===== src/rtl/inst_decode_queue.sv =====
// inst_decode_queue: circular FIFO of raw RV32I {inst, pc} pairs feeding one
// registered decode stage. Total capacity is DEPTH+1 (FIFO plus output stage).
// A push into an empty queue lands directly in the output stage (1-cycle latency).
// Optional feature: define PERF_CNT_EN to add JALR and branch dispatch counters.
module inst_decode_queue #(
  parameter int DEPTH  = 16,
  parameter int ADDR_W = 4
) (
  input  logic        clk,
  input  logic        rst,
  input  logic        flush,
  input  logic        in_valid,
  output logic        in_ready,
  input  logic [31:0] in_inst,
  input  logic [31:0] in_pc,
  output logic        out_valid,
  input  logic        out_ready,
  output logic [31:0] out_pc,
  output logic [31:0] out_imm,
  output logic [5:0]  out_openum,
  output logic [4:0]  out_rd,
  output logic [4:0]  out_rs1,
  output logic [4:0]  out_rs2,
  output logic        out_is_jump,
  output logic        out_is_branch,
  output logic        out_is_store
`ifdef PERF_CNT_EN
  ,
  output logic [31:0] perf_jalr_cnt,
  output logic [31:0] perf_branch_cnt
`endif
);

  localparam logic [5:0] OPENUM_NOP   = 6'd0;
  localparam logic [5:0] OPENUM_LUI   = 6'd1;
  localparam logic [5:0] OPENUM_AUIPC = 6'd2;
  localparam logic [5:0] OPENUM_JAL   = 6'd3;
  localparam logic [5:0] OPENUM_JALR  = 6'd4;
  localparam logic [5:0] OPENUM_BEQ   = 6'd5;
  localparam logic [5:0] OPENUM_BNE   = 6'd6;
  localparam logic [5:0] OPENUM_BLT   = 6'd7;
  localparam logic [5:0] OPENUM_BGE   = 6'd8;
  localparam logic [5:0] OPENUM_BLTU  = 6'd9;
  localparam logic [5:0] OPENUM_BGEU  = 6'd10;
  localparam logic [5:0] OPENUM_LB    = 6'd11;
  localparam logic [5:0] OPENUM_LH    = 6'd12;
  localparam logic [5:0] OPENUM_LW    = 6'd13;
  localparam logic [5:0] OPENUM_LBU   = 6'd14;
  localparam logic [5:0] OPENUM_LHU   = 6'd15;
  localparam logic [5:0] OPENUM_SB    = 6'd16;
  localparam logic [5:0] OPENUM_SH    = 6'd17;
  localparam logic [5:0] OPENUM_SW    = 6'd18;
  localparam logic [5:0] OPENUM_ADDI  = 6'd19;
  localparam logic [5:0] OPENUM_SLTI  = 6'd20;
  localparam logic [5:0] OPENUM_SLTIU = 6'd21;
  localparam logic [5:0] OPENUM_XORI  = 6'd22;
  localparam logic [5:0] OPENUM_ORI   = 6'd23;
  localparam logic [5:0] OPENUM_ANDI  = 6'd24;
  localparam logic [5:0] OPENUM_SLLI  = 6'd25;
  localparam logic [5:0] OPENUM_SRLI  = 6'd26;
  localparam logic [5:0] OPENUM_SRAI  = 6'd27;
  localparam logic [5:0] OPENUM_ADD   = 6'd28;
  localparam logic [5:0] OPENUM_SUB   = 6'd29;
  localparam logic [5:0] OPENUM_SLL   = 6'd30;
  localparam logic [5:0] OPENUM_SLT   = 6'd31;
  localparam logic [5:0] OPENUM_SLTU  = 6'd32;
  localparam logic [5:0] OPENUM_XOR   = 6'd33;
  localparam logic [5:0] OPENUM_SRL   = 6'd34;
  localparam logic [5:0] OPENUM_SRA   = 6'd35;
  localparam logic [5:0] OPENUM_OR    = 6'd36;
  localparam logic [5:0] OPENUM_AND   = 6'd37;

  localparam logic [6:0] OPC_LUI    = 7'b0110111;
  localparam logic [6:0] OPC_AUIPC  = 7'b0010111;
  localparam logic [6:0] OPC_JAL    = 7'b1101111;
  localparam logic [6:0] OPC_JALR   = 7'b1100111;
  localparam logic [6:0] OPC_BRANCH = 7'b1100011;
  localparam logic [6:0] OPC_LOAD   = 7'b0000011;
  localparam logic [6:0] OPC_STORE  = 7'b0100011;
  localparam logic [6:0] OPC_OPIMM  = 7'b0010011;
  localparam logic [6:0] OPC_OP     = 7'b0110011;

  localparam logic [ADDR_W:0] FULL_CNT = (ADDR_W+1)'(DEPTH);

  typedef struct packed {
    logic [5:0]  openum;
    logic [31:0] imm;
    logic [4:0]  rd;
    logic [4:0]  rs1;
    logic [4:0]  rs2;
    logic        is_jump;
    logic        is_branch;
    logic        is_store;
  } dec_t;

  // Pure RV32I decode; anything unrecognised collapses to an all-zero NOP.
  function automatic dec_t decode(input logic [31:0] inst);
    dec_t        d;
    logic [2:0]  f3;
    logic        alt;
    logic [31:0] imm_i, imm_s, imm_b, imm_j, imm_u;
    f3    = inst[14:12];
    alt   = (inst[31:25] == 7'b0100000);
    imm_i = {{20{inst[31]}}, inst[31:20]};
    imm_s = {{20{inst[31]}}, inst[31:25], inst[11:7]};
    imm_b = {{20{inst[31]}}, inst[7], inst[30:25], inst[11:8], 1'b0};
    imm_j = {{12{inst[31]}}, inst[19:12], inst[20], inst[30:21], 1'b0};
    imm_u = {inst[31:12], 12'b0};
    d        = '0;
    d.openum = OPENUM_NOP;
    d.rd     = inst[11:7];
    d.rs1    = inst[19:15];
    d.rs2    = inst[24:20];
    case (inst[6:0])
      OPC_LUI:   begin d.openum = OPENUM_LUI;   d.imm = imm_u; end
      OPC_AUIPC: begin d.openum = OPENUM_AUIPC; d.imm = imm_u; end
      OPC_JAL:   begin d.openum = OPENUM_JAL;   d.imm = imm_j; d.is_jump = 1'b1; end
      OPC_JALR: begin
        if (f3 == 3'd0) begin
          d.openum  = OPENUM_JALR;
          d.imm     = imm_i;
          d.is_jump = 1'b1;
        end
      end
      OPC_BRANCH: begin
        d.rd        = 5'd0;
        d.imm       = imm_b;
        d.is_jump   = 1'b1;
        d.is_branch = 1'b1;
        case (f3)
          3'd0:    d.openum = OPENUM_BEQ;
          3'd1:    d.openum = OPENUM_BNE;
          3'd4:    d.openum = OPENUM_BLT;
          3'd5:    d.openum = OPENUM_BGE;
          3'd6:    d.openum = OPENUM_BLTU;
          3'd7:    d.openum = OPENUM_BGEU;
          default: d.openum = OPENUM_NOP;
        endcase
      end
      OPC_LOAD: begin
        d.imm = imm_i;
        case (f3)
          3'd0:    d.openum = OPENUM_LB;
          3'd1:    d.openum = OPENUM_LH;
          3'd2:    d.openum = OPENUM_LW;
          3'd4:    d.openum = OPENUM_LBU;
          3'd5:    d.openum = OPENUM_LHU;
          default: d.openum = OPENUM_NOP;
        endcase
      end
      OPC_STORE: begin
        d.rd       = 5'd0;
        d.imm      = imm_s;
        d.is_store = 1'b1;
        case (f3)
          3'd0:    d.openum = OPENUM_SB;
          3'd1:    d.openum = OPENUM_SH;
          3'd2:    d.openum = OPENUM_SW;
          default: d.openum = OPENUM_NOP;
        endcase
      end
      OPC_OPIMM: begin
        d.imm = imm_i;
        case (f3)
          3'd0: d.openum = OPENUM_ADDI;
          3'd1: begin d.openum = OPENUM_SLLI; d.imm = {27'd0, inst[24:20]}; end
          3'd2: d.openum = OPENUM_SLTI;
          3'd3: d.openum = OPENUM_SLTIU;
          3'd4: d.openum = OPENUM_XORI;
          3'd5: begin
            d.openum = alt ? OPENUM_SRAI : OPENUM_SRLI;
            d.imm    = {27'd0, inst[24:20]};
          end
          3'd6: d.openum = OPENUM_ORI;
          default: d.openum = OPENUM_ANDI;
        endcase
      end
      OPC_OP: begin
        case (f3)
          3'd0: d.openum = alt ? OPENUM_SUB : OPENUM_ADD;
          3'd1: d.openum = OPENUM_SLL;
          3'd2: d.openum = OPENUM_SLT;
          3'd3: d.openum = OPENUM_SLTU;
          3'd4: d.openum = OPENUM_XOR;
          3'd5: d.openum = alt ? OPENUM_SRA : OPENUM_SRL;
          3'd6: d.openum = OPENUM_OR;
          default: d.openum = OPENUM_AND;
        endcase
      end
      default: d.openum = OPENUM_NOP;
    endcase
    if (d.openum == OPENUM_NOP) begin
      d = '0;
    end
    return d;
  endfunction

  logic [63:0]       mem [DEPTH];
  logic [ADDR_W-1:0] wr_ptr;
  logic [ADDR_W-1:0] rd_ptr;
  logic [ADDR_W:0]   count;

  logic        push;
  logic        load_slot;
  logic        fifo_empty;
  logic        fifo_pop;
  logic        bypass;
  logic        fifo_wr;
  logic        load_p0;
  logic [31:0] src_inst_p0;
  logic [31:0] src_pc_p0;
  dec_t        dec_p0;

  // ---- stage 0: FIFO control, source select and decode ----
  assign in_ready   = (count != FULL_CNT);
  assign push       = in_valid && in_ready && !flush;
  assign load_slot  = !out_valid || out_ready;
  assign fifo_empty = (count == '0);
  assign fifo_pop   = load_slot && !fifo_empty && !flush;
  assign bypass     = load_slot && fifo_empty && push;
  assign fifo_wr    = push && !bypass;
  assign load_p0    = fifo_pop || bypass;

  assign src_inst_p0 = fifo_empty ? in_inst : mem[rd_ptr][63:32];
  assign src_pc_p0   = fifo_empty ? in_pc   : mem[rd_ptr][31:0];
  assign dec_p0      = decode(src_inst_p0);

  // FIFO payload storage; contents need no reset since count guards reads.
  always_ff @(posedge clk) begin
    if (fifo_wr) begin
      mem[wr_ptr] <= {in_inst, in_pc};
    end
  end

  // FIFO pointers and occupancy; flush empties the queue outright.
  always_ff @(posedge clk or posedge rst) begin
    if (rst) begin
      wr_ptr <= '0;
      rd_ptr <= '0;
      count  <= '0;
    end else if (flush) begin
      wr_ptr <= '0;
      rd_ptr <= '0;
      count  <= '0;
    end else begin
      if (fifo_wr) wr_ptr <= wr_ptr + ADDR_W'(1);
      if (fifo_pop) rd_ptr <= rd_ptr + ADDR_W'(1);
      case ({fifo_wr, fifo_pop})
        2'b10:   count <= count + (ADDR_W+1)'(1);
        2'b01:   count <= count - (ADDR_W+1)'(1);
        default: count <= count;
      endcase
    end
  end

  // ---- stage 1: registered decode output ----
  // Output stage loads the next decoded entry whenever it is free or draining.
  always_ff @(posedge clk or posedge rst) begin
    if (rst) begin
      out_valid     <= 1'b0;
      out_pc        <= '0;
      out_imm       <= '0;
      out_openum    <= OPENUM_NOP;
      out_rd        <= '0;
      out_rs1       <= '0;
      out_rs2       <= '0;
      out_is_jump   <= 1'b0;
      out_is_branch <= 1'b0;
      out_is_store  <= 1'b0;
    end else if (flush) begin
      out_valid <= 1'b0;
    end else if (load_p0) begin
      out_valid     <= 1'b1;
      out_pc        <= src_pc_p0;
      out_imm       <= dec_p0.imm;
      out_openum    <= dec_p0.openum;
      out_rd        <= dec_p0.rd;
      out_rs1       <= dec_p0.rs1;
      out_rs2       <= dec_p0.rs2;
      out_is_jump   <= dec_p0.is_jump;
      out_is_branch <= dec_p0.is_branch;
      out_is_store  <= dec_p0.is_store;
    end else if (out_ready) begin
      out_valid <= 1'b0;
    end
  end

`ifdef PERF_CNT_EN
  // Dispatch counters; they survive flush and only reset clears them.
  always_ff @(posedge clk or posedge rst) begin
    if (rst) begin
      perf_jalr_cnt   <= '0;
      perf_branch_cnt <= '0;
    end else if (out_valid && out_ready) begin
      if (out_openum == OPENUM_JALR) perf_jalr_cnt <= perf_jalr_cnt + 32'd1;
      if (out_is_branch) perf_branch_cnt <= perf_branch_cnt + 32'd1;
    end
  end
`endif

endmodule


===== config.mk =====
export PLATFORM = asap7
export DESIGN_NAME = inst_decode_queue
export DESIGN_NICKNAME = d
export VERILOG_FILES = /design/src/rtl/inst_decode_queue.sv
export SDC_FILE = /design/constraint.sdc
export NUM_CORES = 1
export LEC_CHECK = 0
export CORE_UTILIZATION = 35
export CORNER = TC
export CTS_CLUSTER_DIAMETER = 15
export DETAILED_ROUTE_END_ITERATION = 8
export DONT_BUFFER_PORTS = 1
export RECOVER_POWER = 50
export SLEW_MARGIN = 5
export SYNTH_ARGS = -nofsm -noshare
export SYNTH_HDL_FRONTEND = slang
export SYNTH_SLANG_ARGS = --single-unit

===== constraint.sdc =====
# times in ps, capacitances in fF
create_clock -name clk -period 1340 [get_ports clk]
set_input_delay 134 -clock clk [delete_from_list [all_inputs] [get_ports clk]]
set_output_delay 134 -clock clk [all_outputs]
set_load 1 [all_outputs]

-- After elaboration in Yosys (flattened, before gate mapping)
Memory sizes are Yosys's and may differ from the RTL's.
Index checks and enable logic that the tools add are counted.
- add/subtract/negate cells: 4
- equality and inequality tests: 20
- muxes and demuxes: 31
- bitwise operators: 1
- reductions and logical operators: 25
- operator list (kind ; count):
    case mux 32 bit (7 select lines) ; 1
    two-way mux 32 bit ; 3
    two-way mux 56 bit ; 1
    case mux 6 bit (9 select lines) ; 1
    case mux 6 bit (7 select lines) ; 1
    two-way mux 35 bit ; 1
    == test 7 x 6 -> 1 bit, second input constant ; 4
    case mux 4 bit (7 select lines) ; 1
    case mux 4 bit (6 select lines) ; 1
    == test 7 bit, second input constant ; 3
    case mux 4 bit (5 select lines) ; 1
    two-way mux 4 bit ; 4
    case mux 5 bit (3 select lines) ; 1
    == test 7 x 5 -> 1 bit, second input constant ; 2
    == test 3 bit, second input constant ; 4
    two-way mux 1 bit ; 11
    two-way mux 5 bit ; 2
    case mux 5 bit (2 select lines) ; 1
    adder 4 x 1 -> 4 bit, second input constant ; 2
    OR reduction 2 bit ; 4
    == test 7 x 2 -> 1 bit, second input constant ; 1
    logical AND 1 bit ; 7
    == test 3 x 2 -> 1 bit, second input constant ; 2
    logical NOT 6 bit ; 1
    other kinds (15) ; 21
- bits in registers: 102
- memory bits (writable): 1024
- input bits: 69
- logic and storage cells: 95
- memories: 1
- memories (name ; words ; width ; read ports ; clocked after Yosys merged registers in ; write ports ; line ; text):
    mem ; 16 ; 64 ; 1 ; 0 ; 1 ; 198 ; logic [63:0] mem [DEPTH];

-- Depth between registers and ports, before layout
Gate-level depths: netlist (run 1).
- word-level depth: 9
- mapped depth: 17
- gate-level depth less buffers: 12

-- Worst setup path after synthesis (run 1)
OpenSTA, ideal clock, no wires.
- kind: register to register
- from: reg rd_ptr[1]
- to: reg out_imm[0]
- arrival: 510.4 ps
- slack: 802.5 ps
- stages on the path, launching flop included: 15
- buffers on the path: 5
- clock period less this slack: 537.5 ps
- cell sequence: DFFASRHQNx1 BUFx3 BUFx2 BUFx2 OA211x2 OR3x1 NAND2x1 AND5x2 AO21x1 AO221x1 AOI211x1 AND5x2 BUFx12f BUFx12f OAI22x1
- cells in the longest elaborated chain, start to end: 8
- ends and longest elaborated chain (item ; line ; text):
    start, declared ; 200 ; logic [ADDR_W-1:0] rd_ptr;
    start signal, assigned ; 247 ; if (fifo_pop) rd_ptr <= rd_ptr + ADDR_W'(1);
    memory (16 x 64 bit) (*) ; - ;
    two-way mux 32 bit (*) ; 224 ; assign src_inst_p0 = fifo_empty ? in_inst : mem[rd_ptr][63:32];
    == test 7 x 6 -> 1 bit ; 103 ; alt = (inst[31:25] == 7'b0100000);
    two-way mux 1 bit ; 171, 180, 185 ;
    case mux 6 bit (7 select lines) / case mux 4 bit (7 select lines) (equally long branches) ; 179, 164 ;
    case mux 6 bit (9 select lines) ; 114 ; case (inst[6:0])
    logical NOT 6 bit ; 192 ; if (d.openum == OPENUM_NOP) begin
    two-way mux 56 bit (*) ; 192 ;
    end signal, assigned ; 275 ; out_imm <= dec_p0.imm;
    end, declared ; 19 ; output logic [31:0] out_imm,
Mark *: on every way between the ends. The rest lies on a longest branch, timed or not.
A chain may end at the register's enable or synchronous reset.

-- Worst setup path in the final report (run 1)
- from: reg rd_ptr[0]
- to: reg out_imm[7]
The elaborated chain is that of the path after synthesis.

==> flow_metrics.py, run 1 <==
metrics = {
    "sta": {
        "tns_ps": 0,
        "finalSetupViolations": 0,
        "max_freq_mhz": 1070,
        "worst_pin_slew_ps": 700,
        "rsz0062_at_grt": "no",
        "maxSlewViolCount": 1244,
        "hold_viol": 0,
        "relSlewSlack_pct": -119,
        "fin_crit_sh_pct": 69.7,
        "fin_worst_skew_ps": 13.7,
        "layout_min_cycle_time_ps": 934,
    },
    "clock_network": {
        "cts.clk_slew.worst_paths_ps": 24,
        "cts_setup_buffers": 0,
        "cts-root-buf": "BUFx16f",
        "clock_sinks": 1126,
        "ctsHoldBuffers": 0,
        "numCtsBuffers": 58,
        "clk_path_buf_depth": 3,
        "cts_tree": "built",
        "cts.htree.levels": 2,
        "cts_resized": 0,
        "worst_skew_pair.late_latency_ps": 99,
    },
    "synth": {
        "yosysMostFrequentCell": "AO21x1",
        "yosys_warnings": 1,
        "synth_area_leader_cell": "DFFHQNx1",
        "synth_cells": 5713,
        "synth_common_cells": "AO21x1, NOR2x1, DFFHQNx1",
        "synth.distinct_cells": 45,
        "synth_area_leaders": "DFFHQNx1, AO21x1, NOR2x1",
        "yosysSeqAreaShare_pct": 45.0,
        "netlist_area_um2": 750,
        "synth_top_area_share_pct": 39.8,
        "synthFlopType": "DFFHQNx1",
        "async_flop_share_pct": 9.06,
        "synth_area_per_cell_um2": 0.131,
        "ys_ff_latch": 1126,
    },
    "route": {
        "post_drt_wl_per_cell_um": 3.11,
        "routed_wl_um": 18200,
        "first_iter_violations": 1057,
        "antenna_left": 0,
        "vias": 49500,
        "firstDrtPassIters": 6,
        "drc": 0,
        "drt-vias-per-instance": 8.43,
    },
    "die": {
        "num_rows": 171,
        "fp.coreArea_um2": 2130,
        "start_util_pct": 35.1,
        "die_h_um": 48.3,
        "io_pins": 159,
        "die-area_um2": 2330,
        "die_width_um": 48.3,
    },
    "hold_path": {
        "whs_endpoint": "mem[6][26]",
        "hold_start": "in_pc[26]",
        "worstHoldPathCells": 1,
        "hold_path.class": "in2reg",
    },
    "global_routing": {
        "m2_usage_pct": 23.0,
        "first_global_vias": 43100,
        "use_m3_pct": 17.8,
        "use_m4_pct": 2.06,
        "grt_max_degree": 156,
        "grt_pass1_wl_um": 26400,
        "overflow": 0,
        "grtUsageTotal_pct": 9.06,
        "busiest_layer": "M2",
    },
    "outcome": {
        "status": "complete, but fails checks",
        "failed_checks": "capacitance limit, slew limit",
    },
    "power_and_ir_drop": {
        "p_total_mw": 3.97,
        "irDropWorstVdd_uv": 2620,
        "power_density_nw_per_um2": 5180,
        "p_seq_share_pct": 38.1,
        "combPwrFrac_pct": 39.0,
        "pwr-share-clk_pct": 22.8,
        "netSwitchingFraction_pct": 32.6,
        "p_int_mw": 2.68,
        "power.leakage_nw": 676,
        "p_sw_mw": 1.29,
    },
    "critical_path": {
        "r2r_cells": 12,
        "path_class": "reg2reg",
        "arrival_ps": 1013,
        "critical_path_buf_inv_count": 2,
        "regToRegSetupSlack_ps": 406,
        "worstPathCellList": "INVx8, BUFx6f, OR3x1, OA211x2, OR4x1, AND4x1, AND4x2, AO32x1, AO221x1, AOI211x1, AND5x2, OAI22x1",
        "crit_family": "simple AND/OR/NAND/NOR gates",
        "end_kind": "flop",
        "crit_required_ps": 1419,
        "timing.rr.start": "rd_ptr[0]",
        "critPathSlowestCell": "AND5x2",
        "critPathMaxStageDelay_ps": 139,
        "cp-start-kind": "flop",
        "r2r_end": "out_imm[7]",
        "cp_max_fo": 103,
    },
    "placement": {
        "io_buffer_count": 0,
        "place_hpwl_um": 9800,
        "place_congestion": 0.539,
    },
    "final_layout": {
        "nets": 5466,
        "syn2layout_area_growth_pct": 2.29,
        "diodes": 0,
        "drive_gt1_share_pct": 18.0,
    },
    "run": {
        "drv_cap": 5,
    },
}
-- per-stage QoR --
step,instances,hold WS [ps],utilization (%),cell area [µm²],setup slack [ps]
CTS,5873,18.2,36.0,768,490
finish,5873,37.2,35.9,767,406
global route,5873,24.9,35.9,767,420
global placement,5764,56.9,34.4,734,500
floorplan,5814,55.0,-,754,802
detailed placement,5764,57.3,34.4,734,496
-- cells by family after synthesis --
family | synth area share [%]
other | 0.00583
xor gates and xnor gates | 0.107
DFF | 45.0
and+or+nand+nor | 21.5
adders and majority gates | 0.0272
buffers and inverters | 6.57
AOI/OAI and AO/OA | 26.8
-- worst max path at each step --
stage	startpoint	endpoint	slack (ps)	cells after the start
4_1_cts	rd_ptr[0]	out_imm[28]	490	12
5_1_grt	rd_ptr[0]	out_imm[10]	420	12
3_5_place_dp	rd_ptr[0]	out_imm[24]	496	12
6_report	rd_ptr[0]	out_imm[7]	406	12
2_1_floorplan	rd_ptr[1]	out_imm[0]	802	14
3_3_place_gp	rd_ptr[0]	out_imm[28]	500	12
-- registers in the layout, summed over array words and instances (netlist names) --
register and count:
mem 1024, out_imm 32, out_pc 32, out_openum 6, count 5, out_rd 5
out_rs1 5, out_rs2 5, rd_ptr 4, wr_ptr 4, out_is_branch 1, out_is_jump 1
out_is_store 1, out_valid 1
-- cell usage in the layout, fill, tap and decap left out, types with 64 or more instances in the layout --
| master | netlist | layout |
|---|---|---|
| OAI21x1 | 67 | 67 |
| INVx1 | 206 | 204 |
| AO21x1 | 1332 | 1331 |
| OA211x2 | 225 | 225 |
| OA21x2 | 167 | 167 |
| AND2x2 | 295 | 295 |
| TIEHIx1 | 1 | 102 |
| NOR2x1 | 1081 | 1081 |
| AND3x1 | 69 | 69 |
| DFFHQNx1 | 1024 | 1024 |
| OAI22x1 | 64 | 64 |
| OR3x1 | 181 | 181 |
| DFFASRHQNx1 | 102 | 102 |
| NAND2x1 | 92 | 92 |
-- area by class of cell --
| type | instances | area [µm²] |
|---|---|---|
| Clock buffer | 97 | 33.0 |
| Clock inverter | 12 | 1.56 |
| Fill cell | 9485 | 1370 |
| Inverter | 208 | 9.36 |
| Multi-Input combinational cell | 3841 | 363 |
| Sequential cell | 1126 | 337 |
| Tap cell | 428 | 12.5 |
| Tie cell | 102 | 4.46 |
| Timing Repair Buffer | 59 | 5.61 |
-- metal layers --
metal / routed length [µm] / share of wire, %
M2: 7760 / 43
M3: 8410 / 46
M4: 1700 / 9.3
M5: 379 / 2.1
M6: 0 / 0
M7: 0 / 0
-- power groups by stage --
stage | sequential [mW] | combinational [mW] | clock (mW)
2_1_floorplan | 1.53 | 1.42 | 0
3_3_place_gp | 1.55 | 1.53 | 0
3_5_place_dp | 1.55 | 1.54 | 0
4_1_cts | 1.52 | 1.54 | 0.914
5_1_grt | 1.53 | 1.62 | 0.943
6_report | 1.52 | 1.55 | 0.908
Power figures use the tool's default switching activity.
==> run 2, diff against run 1 <==
==> constraint.sdc (replaced) <==
# times in ps, capacitances in fF
create_clock -name clk -period 950 [get_ports clk]
set_input_delay 95 -clock clk [delete_from_list [all_inputs] [get_ports clk]]
set_output_delay 95 -clock clk [all_outputs]
set_load 1 [all_outputs]
==> run 2 against run 1 <==
The run still ends with capacitance limit, slew limit unresolved. Clock skew up 1.6 ps. First-iteration DRC count grew 12%. Worst hold slack got worse by 21 ps. Sequential share of layout area down 0.27 points. Critical path depth stayed put. Power grew 41%. Wire length grew 3.1%. Worst setup slack got worse by 240 ps. Critical endpoint is now out_imm[24]. Highest routed layer unchanged.
==> flow_metrics.py, run 2 (synthesis gave the netlist of run 1 again) <==
metrics = {
    "outcome": {
        "status": "complete, but fails checks",
        "failed_checks": "capacitance limit, slew limit",
    },
    "die": {
        "die_h_um": 48.3,
        "die_width_um": 48.3,
        "start_util_pct": 35.1,
        "fp.coreArea_um2": 2130,
        "io_pins": 159,
        "num_rows": 171,
        "die-area_um2": 2330,
    },
    "clock_network": {
        "cts.htree.levels": 2,
        "clk_path_buf_depth": 3,
        "cts_tree": "built",
        "cts_resized": 0,
        "cts-root-buf": "BUFx16f",
        "cts_setup_buffers": 0,
        "numCtsBuffers": 59,
        "cts.clk_slew.worst_paths_ps": 18,
        "ctsHoldBuffers": 73,
        "worst_skew_pair.late_latency_ps": 104,
        "clock_sinks": 1126,
    },
    "power_and_ir_drop": {
        "power.leakage_nw": 681,
        "combPwrFrac_pct": 39.9,
        "p_total_mw": 5.59,
        "netSwitchingFraction_pct": 33.2,
        "power_density_nw_per_um2": 7250,
        "irDropWorstVdd_uv": 3930,
        "p_sw_mw": 1.86,
        "p_int_mw": 3.73,
        "p_seq_share_pct": 38.2,
        "pwr-share-clk_pct": 21.9,
    },
    "final_layout": {
        "final_common_cell": "AO21x1",
        "regMostFlops": "mem",
        "syn2layout_area_growth_pct": 2.92,
        "fin_cells": 5951,
        "fin_area_um2": 772,
        "diodes": 0,
        "layout_common_cells": "AO21x1, NOR2x1, DFFHQNx1, AND2x2, OA211x2",
        "drive_gt1_share_pct": 19.1,
        "top_regs": "mem x1024, out_imm x32, out_pc x32",
        "largest_reg_flops": 1024,
        "nets": 5542,
    },
    "critical_path": {
        "cp_max_fo": 59,
        "path_class": "reg2reg",
        "crit_required_ps": 1015,
        "cp-start-kind": "flop",
        "critPathMaxStageDelay_ps": 137,
        "arrival_ps": 850,
        "worstPathCellList": "BUFx2, NOR2x1, AO221x1, OA31x2, NAND2x1, AND5x2, AO21x1, AO221x1, AOI211x1, AND5x2, BUFx3, OAI22x1",
        "critPathSlowestCell": "BUFx2",
        "end_kind": "flop",
    },
    "global_routing": {
        "use_m3_pct": 18.4,
        "first_global_vias": 43600,
        "use_m4_pct": 2.41,
        "m2_usage_pct": 23.5,
        "busiest_layer": "M2",
        "overflow": 0,
        "grt_max_degree": 141,
        "grt_pass1_wl_um": 27100,
        "grtUsageTotal_pct": 9.32,
    },
    "placement": {
        "placed_area_um2": 734,
        "place_hpwl_um": 9670,
        "place_congestion": 0.543,
        "dp.cells": 5764,
        "io_buffer_count": 0,
    },
    "route": {
        "drt-vias-per-instance": 8.46,
        "routed_wl_um": 18800,
        "post_drt_wl_per_cell_um": 3.16,
        "first_iter_violations": 1188,
        "drc": 0,
        "antenna_left": 0,
        "wl_m3_um": 8710,
        "routed-wl-m4_um": 1880,
        "route.layer.m2.wl_um": 7930,
        "vias": 50400,
        "firstDrtPassIters": 5,
    },
    "sta": {
        "finalSetupViolations": 0,
        "fin_crit_sh_pct": 82.6,
        "hold_viol": 0,
        "maxSlewViolCount": 1148,
        "max_freq_mhz": 1270,
        "fin_worst_skew_ps": 15.3,
        "tns_ps": 0,
        "relSlewSlack_pct": -90.8,
        "worst_pin_slew_ps": 610,
        "whs_ps": 16.1,
        "rsz0062_at_grt": "no",
        "layout_min_cycle_time_ps": 785,
    },
    "run": {
        "drv_cap": 8,
    },
    "hold_path": {
        "hold_path.class": "in2reg",
    },
}
run 2: final timing paths:
kind	start	endpoint	slack (ps)	depth (start not counted)
min in group asynchronous	rst	out_imm[23]	117	2
worst max-delay path	rd_ptr[2]	out_imm[24]	165	12
worst min register to register	out_imm[19]	out_imm[19]	56	1
max in group asynchronous	rst	out_pc[19]	539	3
worst max register to register	rd_ptr[2]	out_imm[24]	165	12
worst min-delay path	flush	count[1]	16	2
run 2: power groups by stage:
stage          registers (mW)  clock network (mW)  logic (mW)
2_1_floorplan            2.16                   0        2.01
3_3_place_gp             2.18                   0        2.17
3_5_place_dp             2.18                   0        2.18
4_1_cts                  2.14                1.23        2.22
5_1_grt                  2.15                1.27        2.34
6_report                 2.13                1.22        2.23
run 2: per-stage QoR:
| step | utilization, % | setup slack (ps) |
|---|---|---|
| 2_1_floorplan | - | 412 |
| 3_3_place_gp | 34.4 | 239 |
| 3_5_place_dp | 34.4 | 229 |
| 4_1_cts | 36.2 | 216 |
| 5_1_grt | 36.2 | 153 |
| 6_report | 36.2 | 165 |
run 2: area by class of cell:
cell class,count,area [µm²]
Sequential cell,1126,337
Clock inverter,22,2.39
Fill cell,9458,1360
Tie cell,102,4.46
Tap cell,428,12.5
Inverter,208,9.36
Multi-Input combinational cell,3841,363
Timing Repair Buffer,134,12.4
Clock buffer,90,30.1
run 2: critical path: cells and delay by family, from the launching register on:
family                 cells  cell delay, ps
DFF                        1             116
and+or+nand+nor            4             184
buffers and inverters      2             197
AOI/OAI and AO/OA          6             198
run 2: per-layer routing:
metal  vias up  part of all wire [%]
M4         192                    10
M1       18700                     -
M3        2752                    46
M2       28700                    42
M6           0                     0
M5           0                   1.5
M7           -                     0
==> run 3, diff against run 2 <==
--- a/config.mk
+++ b/config.mk
@@ -5,6 +5,7 @@
 export SDC_FILE = /design/constraint.sdc
 export NUM_CORES = 1
 export LEC_CHECK = 0
+export ABC_AREA = 1
 export CORE_UTILIZATION = 35
 export CORNER = TC
 export CTS_CLUSTER_DIAMETER = 15
==> constraint.sdc (replaced) <==
# times in ps, capacitances in fF
create_clock -name clk -period 800 [get_ports clk]
set_input_delay 80 -clock clk [delete_from_list [all_inputs] [get_ports clk]]
set_output_delay 80 -clock clk [all_outputs]
set_load 1 [all_outputs]
==> run 3 against run 2 <==
The run still ends with capacitance limit, slew limit unresolved. Clock-buffer cell count increased by 9. Combinational power rose by 27%. Clock skew fell by 1.6 ps. Via count shrank 0.67%. Sequential share of layout area down 0.78 points. Core utilization increased by 0.18 points. Global-route usage down 0.095 points. Final cell count is 0.52% higher. Sequential power increased by 6%. Fmax increased by 0.28%. Cell area is 1.8% higher. Register-to-register slack lost 150 ps. Critical path type unchanged.
==> flow_metrics.py, run 3 <==
metrics = {
    "outcome": {
        "status": "complete, but fails checks",
        "failed_checks": "capacitance limit, slew limit",
    },
    "global_routing": {
        "grtUsageTotal_pct": 9.23,
        "grt_pass1_wl_um": 27200,
        "overflow": 0,
        "first_global_vias": 43300,
        "grt_max_degree": 129,
    },
    "power_and_ir_drop": {
        "p_int_mw": 4.20,
        "p_seq_share_pct": 34.4,
        "netSwitchingFraction_pct": 35.8,
        "power_density_nw_per_um2": 8340,
        "combPwrFrac_pct": 43.2,
        "p_sw_mw": 2.35,
        "irDropWorstVdd_uv": 3560,
        "power.leakage_nw": 699,
        "pwr-share-clk_pct": 22.4,
    },
    "synth": {
        "async_flop_share_pct": 9.06,
        "yosys_warnings": 1,
        "synth_common_cells": "AO21x1, NOR2x1, DFFHQNx1",
        "synth_cells": 5702,
        "ys_ff_latch": 1126,
        "synth_top_area_share_pct": 39.2,
        "synth.distinct_cells": 44,
        "synth_area_leader_cell": "DFFHQNx1",
        "yosysMostFrequentCell": "AO21x1",
        "yosysSeqAreaShare_pct": 44.3,
        "synth_area_leaders": "DFFHQNx1, AO21x1, NOR2x1",
        "synthFlopType": "DFFHQNx1",
        "netlist_area_um2": 761,
        "synth_area_per_cell_um2": 0.133,
    },
    "hold_path": {
        "whs_endpoint": "out_pc[3]",
        "hold_path.class": "in2reg",
        "worstHoldPathCells": 3,
        "hold_start": "in_pc[3]",
    },
    "route": {
        "vias": 50000,
        "drc": 0,
        "route.layer.m2.wl_um": 7980,
        "routed_wl_um": 18900,
        "antenna_left": 0,
        "drt-vias-per-instance": 8.36,
        "wl_m3_um": 9080,
        "firstDrtPassIters": 4,
        "routed-wl-m4_um": 1540,
        "first_iter_violations": 1169,
        "post_drt_wl_per_cell_um": 3.16,
    },
    "sta": {
        "relSlewSlack_pct": -44.6,
        "maxSlewViolCount": 146,
        "tns_ps": 0,
        "fin_worst_skew_ps": 13.7,
        "max_freq_mhz": 1280,
        "fin_crit_sh_pct": 97.8,
        "hold_viol": 0,
        "setup_slack_ps": 17.2,
        "finalSetupViolations": 0,
        "whs_ps": 15.8,
        "worst_pin_slew_ps": 463,
        "rsz0062_at_grt": "no",
        "layout_min_cycle_time_ps": 783,
    },
    "critical_path": {
        "regToRegSetupSlack_ps": 17,
        "timing.rr.start": "count[3]",
        "cp-start-kind": "flop",
        "r2r_end": "out_imm[14]",
        "crit_required_ps": 872,
        "end_kind": "flop",
        "r2r_cells": 11,
        "arrival_ps": 855,
        "cp_max_fo": 71,
        "path_class": "reg2reg",
    },
    "clock_network": {
        "worst_skew_pair.late_latency_ps": 100,
        "clock_sinks": 1126,
        "cts.htree.levels": 2,
        "clk_path_buf_depth": 3,
        "numCtsBuffers": 59,
        "cts_resized": 0,
        "cts_tree": "built",
        "cts-root-buf": "BUFx16f",
        "cts.clk_slew.worst_paths_ps": 20,
    },
    "final_layout": {
        "final_common_cell": "AO21x1",
        "drive_gt1_share_pct": 16.1,
        "layout_common_cells": "AO21x1, NOR2x1, DFFHQNx1, OA21x2, INVx1",
        "largest_reg_flops": 1024,
        "top_regs": "mem x1024, out_imm x32, out_pc x32",
        "syn2layout_area_growth_pct": 3.22,
        "regMostFlops": "mem",
        "final_core_util_pct": 36.3,
        "nets": 5571,
        "diodes": 0,
    },
    "placement": {
        "place_congestion": 0.545,
        "place_ws_ps": 84.2,
        "place_hpwl_um": 10200,
        "io_buffer_count": 0,
    },
    "die": {
        "num_rows": 172,
        "fp.coreArea_um2": 2160,
        "io_pins": 159,
        "die-area_um2": 2360,
        "start_util_pct": 35.2,
        "die_width_um": 48.6,
        "die_h_um": 48.6,
    },
    "run": {
        "drv_cap": 1,
    },
}
run 3: changes by cell type in the layout (fill, tap and decap cells not counted), moves of 96 or more:
cell,before,now
OR3x1,181,71
OA21x2,167,351
AO21x1,1331,1226
AOI21x1,14,110
OA211x2,225,46
OAI21x1,67,174
NAND2x1,92,192
AND2x2,295,37
run 3: cell type report:
cell class                      instances  area [µm²]
Fill cell                            9658        1380
Multi-Input combinational cell       3781         371
Sequential cell                      1126         337
Clock buffer                           99        31.4
Timing Repair Buffer                  161        15.3
Tap cell                              431        12.6
Inverter                              270        12.2
Tie cell                              102        4.46
Clock inverter                         12        1.28
run 3: cell families (layout without fill, tap and decap cells):
logic type / count (synthesis) / after routing / synth area share [%]
adder cells (fa/ha/maj): 2 / 2 / 0.0441
flip-flops: 1126 / 1126 / 44.3
other: 1 / 102 / 0.00575
AND/OR/NAND/NOR: 1582 / 1582 / 18.9
XOR/XNOR: 6 / 6 / 0.126
buffers and inverters: 794 / 542 / 6.91
AO/OA/AOI/OAI: 2191 / 2191 / 29.7
run 3: how the worst max path moves through the flow:
| stage | startpoint | end |
|---|---|---|
| global route | count[3] | out_imm[14] |
| detailed placement | rd_ptr[0] | out_rs2[4] |
| floorplan | count[3] | out_rs2[0] |
| CTS | rd_ptr[0] | out_imm[8] |
| finish | count[3] | out_imm[14] |
| global placement | rd_ptr[0] | out_rs2[4] |
run 3: critical path: stages, from the launching register on:
cell	delay [ps]
DFFASRHQNx1	67
AND2x2	30
AND3x4	32
NAND2x1	102
INVx2	76
BUFx6f	47
AO21x2	65
BUFx3	72
OR3x1	77
NAND3x1	24
OAI21x1	18
NAND2x1	15
run 3: metrics by stage:
step	power (mW)	cells	cell area (µm²)
after floorplan	4.79	5803	765
after global placement	5.09	5795	748
after detailed placement	5.09	5795	748
after CTS	6.56	5982	786
after global routing	6.74	5982	785
final	6.55	5982	785
run 3: what timing repair did:
action,in CTS,in global routing
hold endpoints to repair,1111,0
setup buffers,0,0
hold buffers,76,0
run 3: routing by layer:
metal,vias to the layer above,GRT usage (%),part of all wire (%)
M7,-,0,0
M6,0,0,0
M4,181,1.59,8.2
M2,28700,23.2,42
M1,18600,-,-
M3,2484,18.8,48
M5,0,1.13,1.6
run 3: power by group through the flow:
stage | clock (mW) | combinational (mW) | sequential (mW)
after floorplan | 0 | 2.50 | 2.29
after global placement | 0 | 2.78 | 2.31
after detailed placement | 0 | 2.78 | 2.31
after CTS | 1.48 | 2.83 | 2.25
after global routing | 1.53 | 2.96 | 2.26
final | 1.47 | 2.83 | 2.25
